==> config.mk <==
export PLATFORM = ihp-sg13g2
export DESIGN_NAME = seq_divider32x16
export DESIGN_NICKNAME = d
export VERILOG_FILES = /design/src/rtl/seq_divider32x16.sv
export SDC_FILE = /design/constraint.sdc
export NUM_CORES = 1
export LEC_CHECK = 0
export ABC_AREA = 1
export CORE_ASPECT_RATIO = 1.75
export CORE_MARGIN = 18
export CORE_UTILIZATION = 55
export DETAILED_ROUTE_END_ITERATION = 6
export DONT_BUFFER_PORTS = 1
export PLACE_DENSITY_LB_ADDON = 0.3
export SETUP_SLACK_MARGIN = 0.2
export SYNTH_ARGS = -nofsm -noshare
export SYNTH_HDL_FRONTEND = slang
export SYNTH_SLANG_ARGS = --single-unit
==> constraint.sdc <==
create_clock -name clk -period 2.8 [get_ports clk]
set_input_delay 0.14 -clock clk [delete_from_list [all_inputs] [get_ports clk]]
set_output_delay 0.14 -clock clk [all_outputs]
set_load 0.005 [all_outputs]
==> src/rtl/seq_divider32x16.sv <==
// ---------------------------------------------------------------------------
// seq_divider32x16
//   Sequential signed divider: 32-bit dividend / 16-bit divisor. It uses a
//   restoring, MSB-first algorithm that retires one quotient bit per cycle.
//   The quotient rounds toward zero, and the remainder takes the sign of the
//   dividend.
//   The latency is fixed: out_valid rises 34 clock edges after the accepting
//   edge (1 SETUP + 32 ITER + 1 FIX). This holds for every operand pair,
//   including the divide-by-zero and overflow cases.
//
// Ports
//   clk          : clock, rising edge
//   rst          : synchronous, active-high reset
//   dividend     : signed 32-bit dividend, captured on acceptance
//   divisor      : signed 16-bit divisor, captured on acceptance
//   in_valid     : requester offers an operand pair
//   in_ready     : high only while idle
//   quotient     : signed 32-bit quotient   (valid with out_valid)
//   remainder    : signed 16-bit remainder  (valid with out_valid)
//   div_by_zero  : divisor was zero         (valid with out_valid)
//   overflow     : 0x80000000 / -1          (valid with out_valid)
//   out_valid    : result available, held until out_ready
//   out_ready    : consumer takes the result
// ---------------------------------------------------------------------------
module seq_divider32x16 (
   input  logic        clk,
   input  logic        rst,
   input  logic [31:0] dividend,
   input  logic [15:0] divisor,
   input  logic        in_valid,
   output logic        in_ready,
   output logic [31:0] quotient,
   output logic [15:0] remainder,
   output logic        div_by_zero,
   output logic        overflow,
   output logic        out_valid,
   input  logic        out_ready
);

   typedef enum logic [2:0] {IDLE, SETUP, ITER, FIX, DONE} state_t;

   state_t             state;
   logic signed [31:0] dvd_in;    // captured operands
   logic signed [15:0] dvs_in;
   logic [31:0]        shq;       // dividend magnitude shifts out, quotient bits shift in
   logic [15:0]        dvs_mag;   // up to 32768, so 16 unsigned bits suffice
   logic [15:0]        prem;      // partial remainder, always < dvs_mag
   logic [4:0]         cnt;
   logic               sign_q;
   logic               sign_r;

   logic [16:0]        shifted;
   logic               ge;
   logic [15:0]        diff;

   function automatic logic [31:0] abs32(input logic signed [31:0] v);
      return v[31] ? (~v + 32'd1) : v;
   endfunction

   function automatic logic [15:0] abs16(input logic signed [15:0] v);
      return v[15] ? (~v + 16'd1) : v;
   endfunction

   function automatic logic [31:0] cond_neg32(input logic [31:0] v, input logic neg);
      return neg ? (~v + 32'd1) : v;
   endfunction

   function automatic logic [15:0] cond_neg16(input logic [15:0] v, input logic neg);
      return neg ? (~v + 16'd1) : v;
   endfunction

   // A 17-bit trial compare decides the quotient bit. Whenever the
   // subtraction is kept, the true difference is below 32768, so the low
   // 16 bits of the difference are exact.
   always_comb begin
      shifted = {prem, shq[31]};
      ge      = (shifted >= {1'b0, dvs_mag});
      diff    = shifted[15:0] - dvs_mag;
   end

   always_ff @(posedge clk) begin
      if (rst) begin
         state       <= IDLE;
         in_ready    <= 1'b1;
         out_valid   <= 1'b0;
         quotient    <= '0;
         remainder   <= '0;
         div_by_zero <= 1'b0;
         overflow    <= 1'b0;
      end else begin
         case (state)
            IDLE: begin
               if (in_valid) begin
                  dvd_in   <= dividend;
                  dvs_in   <= divisor;
                  in_ready <= 1'b0;
                  state    <= SETUP;
               end
            end
            SETUP: begin
               shq     <= abs32(dvd_in);
               dvs_mag <= abs16(dvs_in);
               sign_q  <= dvd_in[31] ^ dvs_in[15];
               sign_r  <= dvd_in[31];
               prem    <= '0;
               cnt     <= '0;
               state   <= ITER;
            end
            ITER: begin
               prem  <= ge ? diff : shifted[15:0];
               shq   <= {shq[30:0], ge};
               cnt   <= cnt + 5'd1;
               if (cnt == 5'd31)
                  state <= FIX;
            end
            FIX: begin
               // A zero divisor yields a meaningless quotient from the
               // iterations, so the fixed pattern is substituted here. This
               // keeps the latency identical for that case.
               if (dvs_in == 16'sd0) begin
                  quotient    <= 32'hFFFF_FFFF;
                  remainder   <= dvd_in[15:0];
                  div_by_zero <= 1'b1;
                  overflow    <= 1'b0;
               end else begin
                  quotient    <= cond_neg32(shq, sign_q);
                  remainder   <= cond_neg16(prem, sign_r);
                  div_by_zero <= 1'b0;
                  // The magnitude path already gives 0x80000000 rem 0 here.
                  overflow    <= (dvd_in == 32'sh8000_0000) && (dvs_in == -16'sd1);
               end
               out_valid <= 1'b1;
               state     <= DONE;
            end
            DONE: begin
               if (out_ready) begin
                  out_valid <= 1'b0;
                  in_ready  <= 1'b1;
                  state     <= IDLE;
               end
            end
            default: begin
               state     <= IDLE;
               in_ready  <= 1'b1;
               out_valid <= 1'b0;
            end
         endcase
      end
   end

endmodule
=== Word level (Yosys, flattened, before mapping) ===
Index checks and enable logic that the tools add are counted.

* Output and inout bits: 52
* Input port bits: 52
* Logic and storage cells: 74
* Flip-flop bits (word level): 174

* $add $sub $neg: 6
* Reduce and logical (&&, ||, !) cells: 12
* Equal/unequal tests: 10
* Bitwise gates (word level): 8
* Mux-type cells: 21
* $lt $le $gt $ge: 1

{| class="wikitable"
|+ Operators by type and width
! kind !! number
|-
| two-way mux 32 bit || 3
|-
| adder 32 x 1 -> 32 bit (second input constant) || 2
|-
| NOT 32 bit || 2
|-
| one-hot mux 32 bit (2 select lines) || 1
|-
| two-way mux 16 bit || 3
|-
| adder 16 x 1 -> 16 bit (second input constant) || 2
|-
| == test 32 bit (second input constant) || 1
|-
| NOT 16 bit || 2
|-
| one-hot mux 16 bit (2 select lines) || 1
|-
| >= comparator 17 x 16 -> 1 bit || 1
|-
| == test 16 x 1 -> 1 bit (second input constant) || 1
|-
| zero test 16 bit || 1
|-
| subtractor 16 bit || 1
|-
| two-way mux 15 bit || 1
|-
| one-hot mux 3 bit (5 select lines) || 1
|-
| one-hot mux 5 bit (2 select lines) || 1
|-
| two-way mux 3 bit || 3
|-
| AND reduction 3 bit || 3
|-
| == test 3 x 2 -> 1 bit (second input constant) || 2
|-
| != test 2 bit (second input constant) || 3
|-
| one-hot mux 1 bit (3 select lines) || 2
|-
| AND reduction 2 bit || 3
|-
| OR reduction 3 bit || 2
|-
| adder 5 x 1 -> 5 bit (second input constant) || 1
|-
| 9 further kinds || 15
|}

=== Depth between registers and ports, before layout ===
Gate-level depths: netlist (run 1).

* Word-level depth: 4
* Mapped depth: 24
* Depth with buffers taken out: 23

=== Worst setup path before layout (run 1) ===
No wires, ideal clock.

* Path kind: reg2reg
* Start: register shq[0]
* End: register quotient[31]
* Slack: 772 ps
* Buffers on the path: 0
* Period minus slack after synthesis: 2028 ps
* Data arrival time: 1904 ps
* Setup time: 124 ps
* Data required time: 2676 ps
* Stages on the path, launching flop included: 21
* Path through: dfrbpq_1 inv_8 nand4_1 nor2_2 nand2_2 nor2_2 nand3_1 nand2b_2 nor2_2 nand2_2 nor2_2 nand3_1 nor2_2 nand4_1 nor2_2 nand3_1 nand2_2 nand2_2 nor2b_2 xnor2_1 a21oi_1

* Longest elaborated chain between the ends: 4

{| class="wikitable"
|+ RTL lines
! what !! RTL line !! RTL
|-
| start, declared || 45 || <nowiki>logic [31:0] shq;</nowiki>
|-
| start signal, assigned || 101 || <nowiki>shq <= abs32(dvd_in);</nowiki>
|-
| start signal, assigned || 111 || <nowiki>shq <= {shq[30:0], ge};</nowiki>
|-
| NOT 32 bit || 65 || <nowiki>return neg ? (~v + 32'd1) : v;</nowiki>
|-
| adder 32 x 1 -> 32 bit || 65 ||
|-
| two-way mux 32 bit || 65 ||
|-
| two-way mux 32 bit || 120 || <nowiki>if (dvs_in == 16'sd0) begin</nowiki>
|-
| end signal, assigned || 126 || <nowiki>quotient <= cond_neg32(shq, sign_q);</nowiki>
|-
| end, declared || 32 || <nowiki>output logic [31:0] quotient,</nowiki>
|}

No other way between the ends.
A chain may end at the register's enable or synchronous reset.

=== Worst setup path after layout (run 1) ===
* Start: register dvd_in[1]
* End: register shq[31]

* Longest elaborated chain between the ends: 4

{| class="wikitable"
|+ RTL lines
! what !! RTL line !! RTL
|-
| start, declared || 43 || <nowiki>logic signed [31:0] dvd_in;</nowiki>
|-
| start signal, assigned || 94 || <nowiki>dvd_in <= dividend;</nowiki>
|-
| NOT 32 bit || 57 || <nowiki>return v[31] ? (~v + 32'd1) : v;</nowiki>
|-
| adder 32 x 1 -> 32 bit || 57 ||
|-
| two-way mux 32 bit || 57 ||
|-
| one-hot mux 32 bit (2 select lines) || 91 || <nowiki>case (state)</nowiki>
|}

No other way between the ends.

==> results of run 1 <==
worst max-delay path, delay by kind of cell, from the launching register on:
kind	cells	cell delay, ps
compound gates	1	90
buf+inv	1	110
flops	1	210
simple gates	18	1930
routing by layer:
metal / up-vias / routed length (um)
Metal5: - / 0
Metal4: 0 / 2620
Metal3: 350 / 12500
Metal2: 3801 / 19900
Metal1: 4514 / -
sequential cells by signal (all words and copies together) (netlist names):
name and flops:
cnt 5, div_by_zero 1, dvd_in 32, dvs_in 16, dvs_mag 16, in_ready 1, out_valid 1, overflow 1
prem 16, quotient 32, remainder 16, shq 32, sign_q 1, sign_r 1, state 3
logic make-up (layout without fill, tap and decap cells):
| group | Yosys count | count (layout) | share of synthesized area [%] |
|---|---|---|---|
| XOR/XNOR | 71 | 71 | 5.82 |
| AO/OA/AOI/OAI | 340 | 340 | 17.8 |
| multiplexers | 18 | 18 | 1.86 |
| other | 1 | 174 | 0.0410 |
| flip-flops | 174 | 174 | 48.2 |
| buffers and inverters | 198 | 337 | 8.43 |
| AND/OR/NAND/NOR | 391 | 391 | 17.8 |
how the worst max path moves through the flow:
stage              start  slack [ps]  cells after the start           end
2_1_floorplan     shq[0]         770                     20  quotient[31]
3_3_place_gp   dvd_in[1]         300                     19      overflow
3_5_place_dp   dvd_in[1]         300                     19      overflow
4_1_cts        dvd_in[1]         270                     19      overflow
5_1_grt        dvd_in[1]         130                     19      overflow
6_report       dvd_in[1]         320                     20       shq[31]
repair_timing:
item	4_1_cts	5_1_grt
setup buffers	0	12
gates resized for setup	0	11
setup endpoints to repair	0	51
hold buffers	52	0
hold endpoints to repair	70	0
placed cells by master, fill, tap and decap left out:
| cell type | Yosys | final |
|---|---|---|
| a21o_1 | 3 | 3 |
| a21oi_1 | 163 | 163 |
| a221oi_1 | 2 | 2 |
| a22oi_1 | 27 | 27 |
| and2_1 | 1 | 1 |
| buf_1 | 48 | 88 |
| buf_16 | 0 | 16 |
| buf_2 | 9 | 6 |
| buf_4 | 1 | 1 |
| buf_8 | 13 | 33 |
| dfrbpq_1 | 174 | 172 |
| dfrbpq_2 | 0 | 2 |
| dlygate4sd3_1 | 0 | 52 |
| inv_1 | 118 | 132 |
| inv_2 | 4 | 4 |
| inv_4 | 3 | 3 |
| inv_8 | 2 | 2 |
| mux2_1 | 17 | 17 |
| mux2_2 | 1 | 1 |
| nand2_1 | 167 | 164 |
| nand2_2 | 9 | 12 |
| nand2b_1 | 9 | 9 |
| nand2b_2 | 1 | 1 |
| nand3_1 | 50 | 50 |
| nand3b_1 | 2 | 2 |
| nand4_1 | 9 | 9 |
| nor2_1 | 107 | 104 |
| nor2_2 | 11 | 14 |
| nor2b_1 | 6 | 6 |
| nor2b_2 | 1 | 1 |
| nor3_1 | 12 | 11 |
| nor3_2 | 5 | 6 |
| nor4_1 | 1 | 1 |
| o21ai_1 | 145 | 145 |
| tiehi | 1 | 174 |
| xnor2_1 | 66 | 66 |
| xor2_1 | 5 | 5 |
area by class of cell:
cell class / instances / area [sq um] / area share [%]
tie cells: 174 / 1260 / 5.91
flip-flops and latches: 174 / 8530 / 39.9
repair buffers: 147 / 1560 / 7.29
multi-input cells: 820 / 7700 / 36.0
inverters: 127 / 740 / 3.46
clock buffers: 49 / 1500 / 7.04
clock inverters: 14 / 76.2 / 0.357
power by group through the flow:
stage | Combinational [mW] | Clock [mW] | Sequential [mW]
after floorplan | 2.14 | 0 | 4.67
after global placement | 2.39 | 0 | 4.86
after detailed placement | 2.45 | 0 | 4.88
after CTS | 2.53 | 2.56 | 4.86
after global routing | 2.88 | 2.69 | 4.94
final | 2.57 | 2.55 | 4.86
stage by stage:
stage               util [%]  setup WS [ps]  cell area, sq um  hold slack [ps]
floorplan                  -            772             18900              254
global placement        59.4            297             18800              208
detailed placement      59.4            300             18800              209
CTS                     67.1            266             21200            0.363
global route            67.6            126             21400             2.03
finish                  67.6            315             21400             17.4
==> results.json, run 1 <==
{
  "timing.critical_path.slowest_cell_delay_ps": 210,
  "cts_buffer_depth": 3,
  "crit_top_cell": "nor2_2",
  "synth_area_per_cell_sq_um": 14.8,
  "initial_core_util_pct": 56.0,
  "grt_max_degree": 22,
  "r2r-start": "dvd_in[1]",
  "vias_per_cell": 5.76,
  "rows": 62,
  "hold_viol": 0,
  "drive_above_1_share_pct": 6.78,
  "syn_area_sq_um": 17700,
  "startpoint_type": "flip-flop",
  "yosysUniqueCellTypes": 34,
  "min_to": "out_valid",
  "antennaDiodeCount": 0,
  "fin_crit_sh_pct": 88.7,
  "clkPwrFrac_pct": 25.6,
  "cts-buffers-inserted": 49,
  "grt_pass1_vias": 8066,
  "yosysWarnings": 1,
  "finalSetupTns_ps": 0,
  "wire_per_inst_um": 23.2,
  "h-tree-depth": 5,
  "drtPass1Iterations": 5,
  "ys_seq_elements": 174,
  "hp-class": "in -> reg",
  "io_pins": 104,
  "slew_violations": 0,
  "coreArea_sq_um": 31600,
  "p_comb_share_pct": 25.7,
  "wirelength_um": 35000,
  "clkSinkCount": 174,
  "tritoncts": "built",
  "hpwl_um": 26100,
  "path_clk_slew_ps": 30,
  "crit_path_max_fanout": 5,
  "grt_use_total_pct": 10.1,
  "netlist_instances": 1193,
  "place_inst": 1375,
  "die_area_sq_um": 46900,
  "fin_nets": 1545,
  "worstMarginPinSlew_ps": 433,
  "root_buffer": "buf_8",
  "die_w_um": 172,
  "instances_no_fill": 1505,
  "r2r_setup_slack_ps": 320,
  "p_per_area_nw_per_um2": 467,
  "well_tap_count": 0,
  "reg2reg_to": "shq[31]",
  "grt_util_metal3_pct": 12.8,
  "p_switching_mw": 2.85,
  "p_seq_share_pct": 48.7,
  "drcViolationCount": 0,
  "clock_latency_ps": 380,
  "violations": "fanout limit",
  "antenna_found_initial": 0,
  "rsz0062_at_grt": "true",
  "internal_power_mw": 7.12,
  "critPathRequiredTime_ps": 3040,
  "p_leak_nw": 771,
  "die_y_um": 273,
  "setup_viol": 0,
  "status": "finished with violations",
  "overflow": 0,
  "ant_nets": 0,
  "area_delta_synth_final_pct": 20.8,
  "critPathArrivalTime_ps": 2720,
  "yosysMostFrequentCell": "dfrbpq_1",
  "crit_chain": "nor2_2, nand4_1, nor2_2, nand2_2, nor2_2, nand3_1, nor3_2, nand2_2, nor2_1, nand2_2, nor2_2, nand2_2, nor2_2, nand3_1, nor3_2, nand4_1, nor3_2, buf_1, nor2_1, o21ai_1",
  "grt.busiest_layer": "Metal2",
  "power_mw": 9.98,
  "grt_pass1_wl_um": 53700,
  "netlist_top_cells_count": "dfrbpq_1 (174), nand2_1 (167), a21oi_1 (163), o21ai_1 (145), inv_1 (118)",
  "fillCellCount": 1540,
  "ir_drop_v": 0.00576,
  "rr_worst_depth": 20,
  "yosys.area.top_type_share_pct": 48.2,
  "synth_area_leaders": "dfrbpq_1 (48%), a21oi_1 (8.4%), o21ai_1 (7.4%)",
  "end_kind": "flip-flop",
  "switching_share_pct": 28.6,
  "yosys.area.top_type": "dfrbpq_1",
  "seq_area_frac_synth_pct": 48.2,
  "fin_skew_ps": 10.8,
  "hp-start": "out_ready",
  "grtUsagemetal4_pct": 0.517,
  "route.vias.total": 8665,
  "criticalPathCategory": "reg -> reg",
  "first_iter_violations": 622,
  "drv_fanout": 1,
  "critPathSlowestCell": "dfrbpq_2",
  "metal2_usage_pct": 28.9,
  "io_buffers": 0,
  "place_congestion": 0.491,
  "relSlewSlack_pct": 82.7,
  "ys.flop_type": "dfrbpq_1",
  "drv_cap": 0,
  "fmax_ghz": 0.402,
  "whs_path_depth": 3,
  "fin_crit_ps": 2480
}
No activity file was read; power rests on OpenSTA's default activity.
==> run 2: changes to the inputs <==
--- a/config.mk
+++ b/config.mk
@@ -12,6 +12,7 @@
 export DETAILED_ROUTE_END_ITERATION = 6
 export DONT_BUFFER_PORTS = 1
 export PLACE_DENSITY_LB_ADDON = 0.3
+export RECOVER_POWER = 50
 export SETUP_SLACK_MARGIN = 0.2
 export SYNTH_ARGS = -nofsm -noshare
 export SYNTH_HDL_FRONTEND = slang
==> run 2 against run 1 <==
  * The run still ends with fanout limit unresolved
  * Global-route usage is the same
  * Clock power hardly changed
  * Critical path type unchanged
  * Highest routed layer unchanged
  * Utilization about the same
  * Die area unchanged
  * Final cell count unchanged
  * First-iteration DRC count is 6.9% higher
==> results.json, run 2 (synthesized netlist as in run 1, its figures left out) <==
{
  "clkSinkCount": 174,
  "tritoncts": "built",
  "criticalPathCategory": "reg -> reg",
  "clkPwrFrac_pct": 25.5,
  "slew_violations": 0,
  "wirelength_um": 34900,
  "critPathRequiredTime_ps": 3040,
  "relSlewSlack_pct": 82.7,
  "setup_viol": 0,
  "end_kind": "flip-flop",
  "rsz0062_at_grt": "true",
  "r2r-start": "dvd_in[1]",
  "fin_nets": 1545,
  "p_per_area_nw_per_um2": 467,
  "drive_above_1_share_pct": 6.51,
  "clock_latency_ps": 380,
  "rr_worst_depth": 20,
  "whs_path_depth": 3,
  "power_mw": 9.97,
  "first_iter_violations": 665,
  "final_cell_mix": "tiehi (174), dfrbpq_1 (172), nand2_1 (164)",
  "finalSetupTns_ps": 0,
  "ant_nets": 0,
  "place_area_sq_um": 18800,
  "fillCellCount": 1541,
  "p_leak_nw": 772,
  "p_comb_share_pct": 25.7,
  "critPathBufInv": 1,
  "hold_viol": 0,
  "hp-start": "out_ready",
  "p_seq_share_pct": 48.7,
  "vias_per_cell": 5.76,
  "critPathArrivalTime_ps": 2730,
  "r2r_setup_slack_ps": 310,
  "route.vias.total": 8676,
  "crit_top_cell": "nor2_2",
  "antennaDiodeCount": 0,
  "die_y_um": 273,
  "drcViolationCount": 0,
  "critical-path-top-delay-family": "simple AND/OR/NAND/NOR gates",
  "cts-buffers-inserted": 49,
  "grt_pass1_vias": 8066,
  "switching_share_pct": 28.6,
  "fin_crit_sh_pct": 88.9,
  "hp-class": "in -> reg",
  "crit_path_max_fanout": 5,
  "die_w_um": 172,
  "root_buffer": "buf_8",
  "rows": 62,
  "fin_crit_ps": 2490,
  "fin_skew_ps": 9.87,
  "area_delta_synth_final_pct": 20.7,
  "grt_use_total_pct": 10.1,
  "grt_pass1_wl_um": 53700,
  "place_congestion": 0.491,
  "well_tap_count": 0,
  "min_to": "out_valid",
  "hpwl_um": 26100,
  "status": "finished with violations",
  "h-tree-depth": 5,
  "die_area_sq_um": 46900,
  "p_switching_mw": 2.85,
  "grt_max_degree": 22,
  "worstMarginPinSlew_ps": 434,
  "fmax_ghz": 0.402,
  "startpoint_type": "flip-flop",
  "final_common_cell": "tiehi",
  "reg_top3": "dvd_in x32, quotient x32, shq x32",
  "wire_per_inst_um": 23.2,
  "timing.critical_path.slowest_cell_delay_ps": 210,
  "cts_buffer_depth": 3,
  "critPathSlowestCell": "dfrbpq_2",
  "coreArea_sq_um": 31600,
  "violations": "fanout limit",
  "final_area_sq_um": 21400,
  "crit_chain": "nor2_2, nand4_1, nor2_2, nand2_2, nor2_2, nand3_1, nor3_2, nand2_2, nor2_1, nand2_2, nor2_2, nand2_2, nor2_2, nand3_1, nor3_2, nand4_1, nor3_2, buf_1, nor2_1, o21ai_1",
  "antenna_found_initial": 0,
  "io_buffers": 0,
  "path_clk_slew_ps": 30,
  "reg2reg_to": "shq[31]",
  "initial_core_util_pct": 56.0,
  "ir_drop_v": 0.00575,
  "overflow": 0,
  "drv_fanout": 1,
  "drv_cap": 0,
  "io_pins": 104,
  "hold_ws_ps": 18.2,
  "internal_power_mw": 7.12,
  "drtPass1Iterations": 5
}
[run 2: layout make-up]
type,instances,area (sq um),area share [%]
clock buffers,49,1500,7.04
clock inverters,14,76.2,0.357
inverters,127,738,3.46
multi-input cells,820,7690,36.0
flip-flops and latches,174,8530,39.9
tie cells,174,1260,5.91
repair buffers,147,1550,7.28
[run 2: routing by layer]
layer	GRT usage (%)	routed length (um)	up-vias
Metal3	12.8	12400	335
Metal4	0.517	2640	0
Metal2	28.9	19900	3825
Metal1	-	-	4516
Metal5	0	0	-
[run 2: timing repair]
action                     CTS  global route
setup endpoints to repair    0            51
resized for setup            0            11
hold buffers                52             0
hold endpoints to repair    70             0
setup buffers                0            12
[run 2: power by group through the flow]
stage / Clock, mW / Combinational, mW / Sequential (mW)
3_3_place_gp: 0 / 2.39 / 4.86
6_report: 2.55 / 2.56 / 4.86
4_1_cts: 2.56 / 2.53 / 4.86
5_1_grt: 2.69 / 2.88 / 4.94
2_1_floorplan: 0 / 2.14 / 4.67
3_5_place_dp: 0 / 2.45 / 4.88
[run 2: how the worst max path moves through the flow]
stage / startpoint / to / slack (ps) / cells past startpoint
2_1_floorplan: shq[0] / quotient[31] / 770 / 20
3_3_place_gp: dvd_in[1] / overflow / 300 / 19
3_5_place_dp: dvd_in[1] / overflow / 300 / 19
4_1_cts: dvd_in[1] / overflow / 270 / 19
5_1_grt: dvs_in[1] / quotient[6] / 100 / 19
6_report: dvd_in[1] / shq[31] / 310 / 20
[run 2: metrics by stage]
stage | util (%) | instances | setup WS (ps)
floorplan | - | 1366 | 772
global placement | 59.4 | 1375 | 297
detailed placement | 59.4 | 1375 | 300
CTS | 67.1 | 1490 | 266
global route | 67.6 | 1505 | 102
finish | 67.6 | 1505 | 310
[run 2: tightest hold or removal path, cell delays in order]
cell     delay (ps)
a21oi_1          60
o21ai_1         100
a21oi_1          50
==> run 3: changes to the inputs <==
--- a/config.mk
+++ b/config.mk
@@ -9,6 +9,7 @@
 export CORE_ASPECT_RATIO = 1.75
 export CORE_MARGIN = 18
 export CORE_UTILIZATION = 55
+export CTS_BUF_LIST = sg13g2_buf_4 sg13g2_buf_8
 export DETAILED_ROUTE_END_ITERATION = 6
 export DONT_BUFFER_PORTS = 1
 export PLACE_DENSITY_LB_ADDON = 0.3
==> run 3 against run 2 <==
  * The flow still finishes with violations (fanout limit)
  * First-iteration DRC count decreased by 19%
  * Final area decreased by 1.8%
  * Maximum frequency decreased by 1.0%
  * Clock-buffer cell count unchanged
  * Utilization is 1.2 points lower
  * Critical path depth did not move
  * Flip-flop and latch count unchanged
==> results.json, run 3 (synthesized netlist as in run 1, its figures left out) <==
{
  "grt_use_total_pct": 9.98,
  "crit_chain": "nor2_2, nand4_1, nor2_2, nand2_2, nor2_2, nand3_1, nor3_2, nand2_2, nor2_2, nand2_2, nor2_2, nand2_2, nor2_2, nand3_1, nor3_2, nand4_1, nor3_2, buf_1, nor2_1, o21ai_1",
  "crit_start": "dvd_in[0]",
  "die_w_um": 172,
  "worstMarginPinSlew_ps": 426,
  "fin_skew_ps": 7.94,
  "rows": 62,
  "cts-buffers-inserted": 49,
  "path_clk_slew_ps": 30,
  "hold_viol": 0,
  "hold_ws_ps": 55.3,
  "pre_cts_ws_ps": 300,
  "hp-class": "in -> reg",
  "antennaDiodeCount": 0,
  "end_kind": "flip-flop",
  "instances_no_fill": 1503,
  "drv_cap": 0,
  "well_tap_count": 0,
  "place_inst": 1375,
  "rr_worst_depth": 20,
  "criticalPathCategory": "reg -> reg",
  "area_delta_synth_final_pct": 18.6,
  "ant_nets": 0,
  "p_leak_nw": 781,
  "p_per_area_nw_per_um2": 451,
  "cp-endpoint": "shq[31]",
  "status": "finished with violations",
  "grt_pass1_wl_um": 53100,
  "antenna_found_initial": 0,
  "wirelength_um": 34400,
  "critPathArrivalTime_ps": 2690,
  "clkSinkCount": 174,
  "vias_per_cell": 5.71,
  "drcViolationCount": 0,
  "r2r_setup_slack_ps": 280,
  "critPathRequiredTime_ps": 2980,
  "crit_path_max_fanout": 5,
  "multiInputGateArea_sq_um": 7690,
  "timing.critical_path.slowest_cell_delay_ps": 200,
  "fin_nets": 1543,
  "crit_top_cell": "nor2_2",
  "overflow": 0,
  "reg2reg_to": "shq[31]",
  "fmax_ghz": 0.398,
  "setup_viol": 0,
  "final_area_sq_um": 21000,
  "startpoint_type": "flip-flop",
  "seq_area_sq_um": 8530,
  "fin_crit_ps": 2520,
  "ir_drop_v": 0.00697,
  "die_y_um": 273,
  "reg_top3": "dvd_in x32, quotient x32, shq x32",
  "grt_pass1_vias": 8064,
  "fin_util_pct": 66.4,
  "io_buffers": 0,
  "io_pins": 104,
  "initial_core_util_pct": 56.0,
  "drv_fanout": 1,
  "fin_crit_sh_pct": 89.8,
  "grt_max_degree": 22,
  "clock_latency_ps": 310,
  "cts_buffer_depth": 3,
  "h-tree-depth": 5,
  "drtPass1Iterations": 5,
  "route.vias.total": 8575,
  "slew_violations": 0,
  "first_iter_violations": 541,
  "r2r-start": "dvd_in[0]",
  "final_cell_mix": "tiehi (174), dfrbpq_1 (172), nand2_1 (165)",
  "hpwl_um": 26100,
  "die_area_sq_um": 46900,
  "whs_path_depth": 4,
  "final_common_cell": "tiehi",
  "place_area_sq_um": 18800,
  "power_mw": 9.45,
  "violations": "fanout limit",
  "root_buffer": "buf_8",
  "rsz0062_at_grt": "true",
  "fillCellCount": 1582,
  "wire_per_inst_um": 22.9,
  "critPathSlowestCell": "dfrbpq_2",
  "place_congestion": 0.491,
  "finalSetupTns_ps": 0,
  "coreArea_sq_um": 31600,
  "setup_ws_ps": 285,
  "drive_above_1_share_pct": 6.59,
  "relSlewSlack_pct": 83.0,
  "tritoncts": "built"
}
run 3: cell types whose count changed in the layout (fill, tap and decap cells not counted), sizes merged:
cell,previous run,this run
dlygate4sd3,52,50
run 3: per-layer routing:
metal | vias up | global-route usage (%) | wire [um]
Metal1 | 4515 | - | -
Metal2 | 3761 | 27.7 | 19500
Metal3 | 297 | 13.0 | 12400
Metal4 | 2 | 0.814 | 2470
Metal5 | - | 0 | 12
run 3: area by class of cell:
type / count / share of cell area, %
inverters: 127 / 3.52
tie cells: 174 / 6.02
flip-flops and latches: 174 / 40.7
clock buffers: 49 / 5.51
clock inverters: 14 / 0.363
multi-input cells: 820 / 36.7
repair buffers: 145 / 7.27
run 3: power by group:
part           switching [mW]  internal (mW)  total [mW]
clock                   0.761           1.30        2.06
combinational            1.50           1.04        2.54
sequential              0.490           4.37        4.86
run 3: what timing repair did:
action | 4_1_cts | 5_1_grt
hold buffers | 50 | 0
endpoints found under the setup margin | 0 | 53
setup buffers | 0 | 12
gates resized for setup | 0 | 12
hold endpoints to repair | 69 | 0
run 3: how the worst min path moves through the flow:
stage,endpoint,slack [ps],start
finish,state[0],60,in_valid
global route,state[0],30,in_valid
CTS,state[0],30,in_valid
detailed placement,overflow,210,rst
global placement,overflow,210,rst
floorplan,dvd_in[0],250,dividend[0]
run 3: worst max-delay path, delay by kind of cell, from the launching register on:
family,cells,cell delay (ps)
AND/OR/NAND/NOR,18,1970
buffers and inverters,1,110
flip-flops,1,200
AO/OA/AOI/OAI,1,90
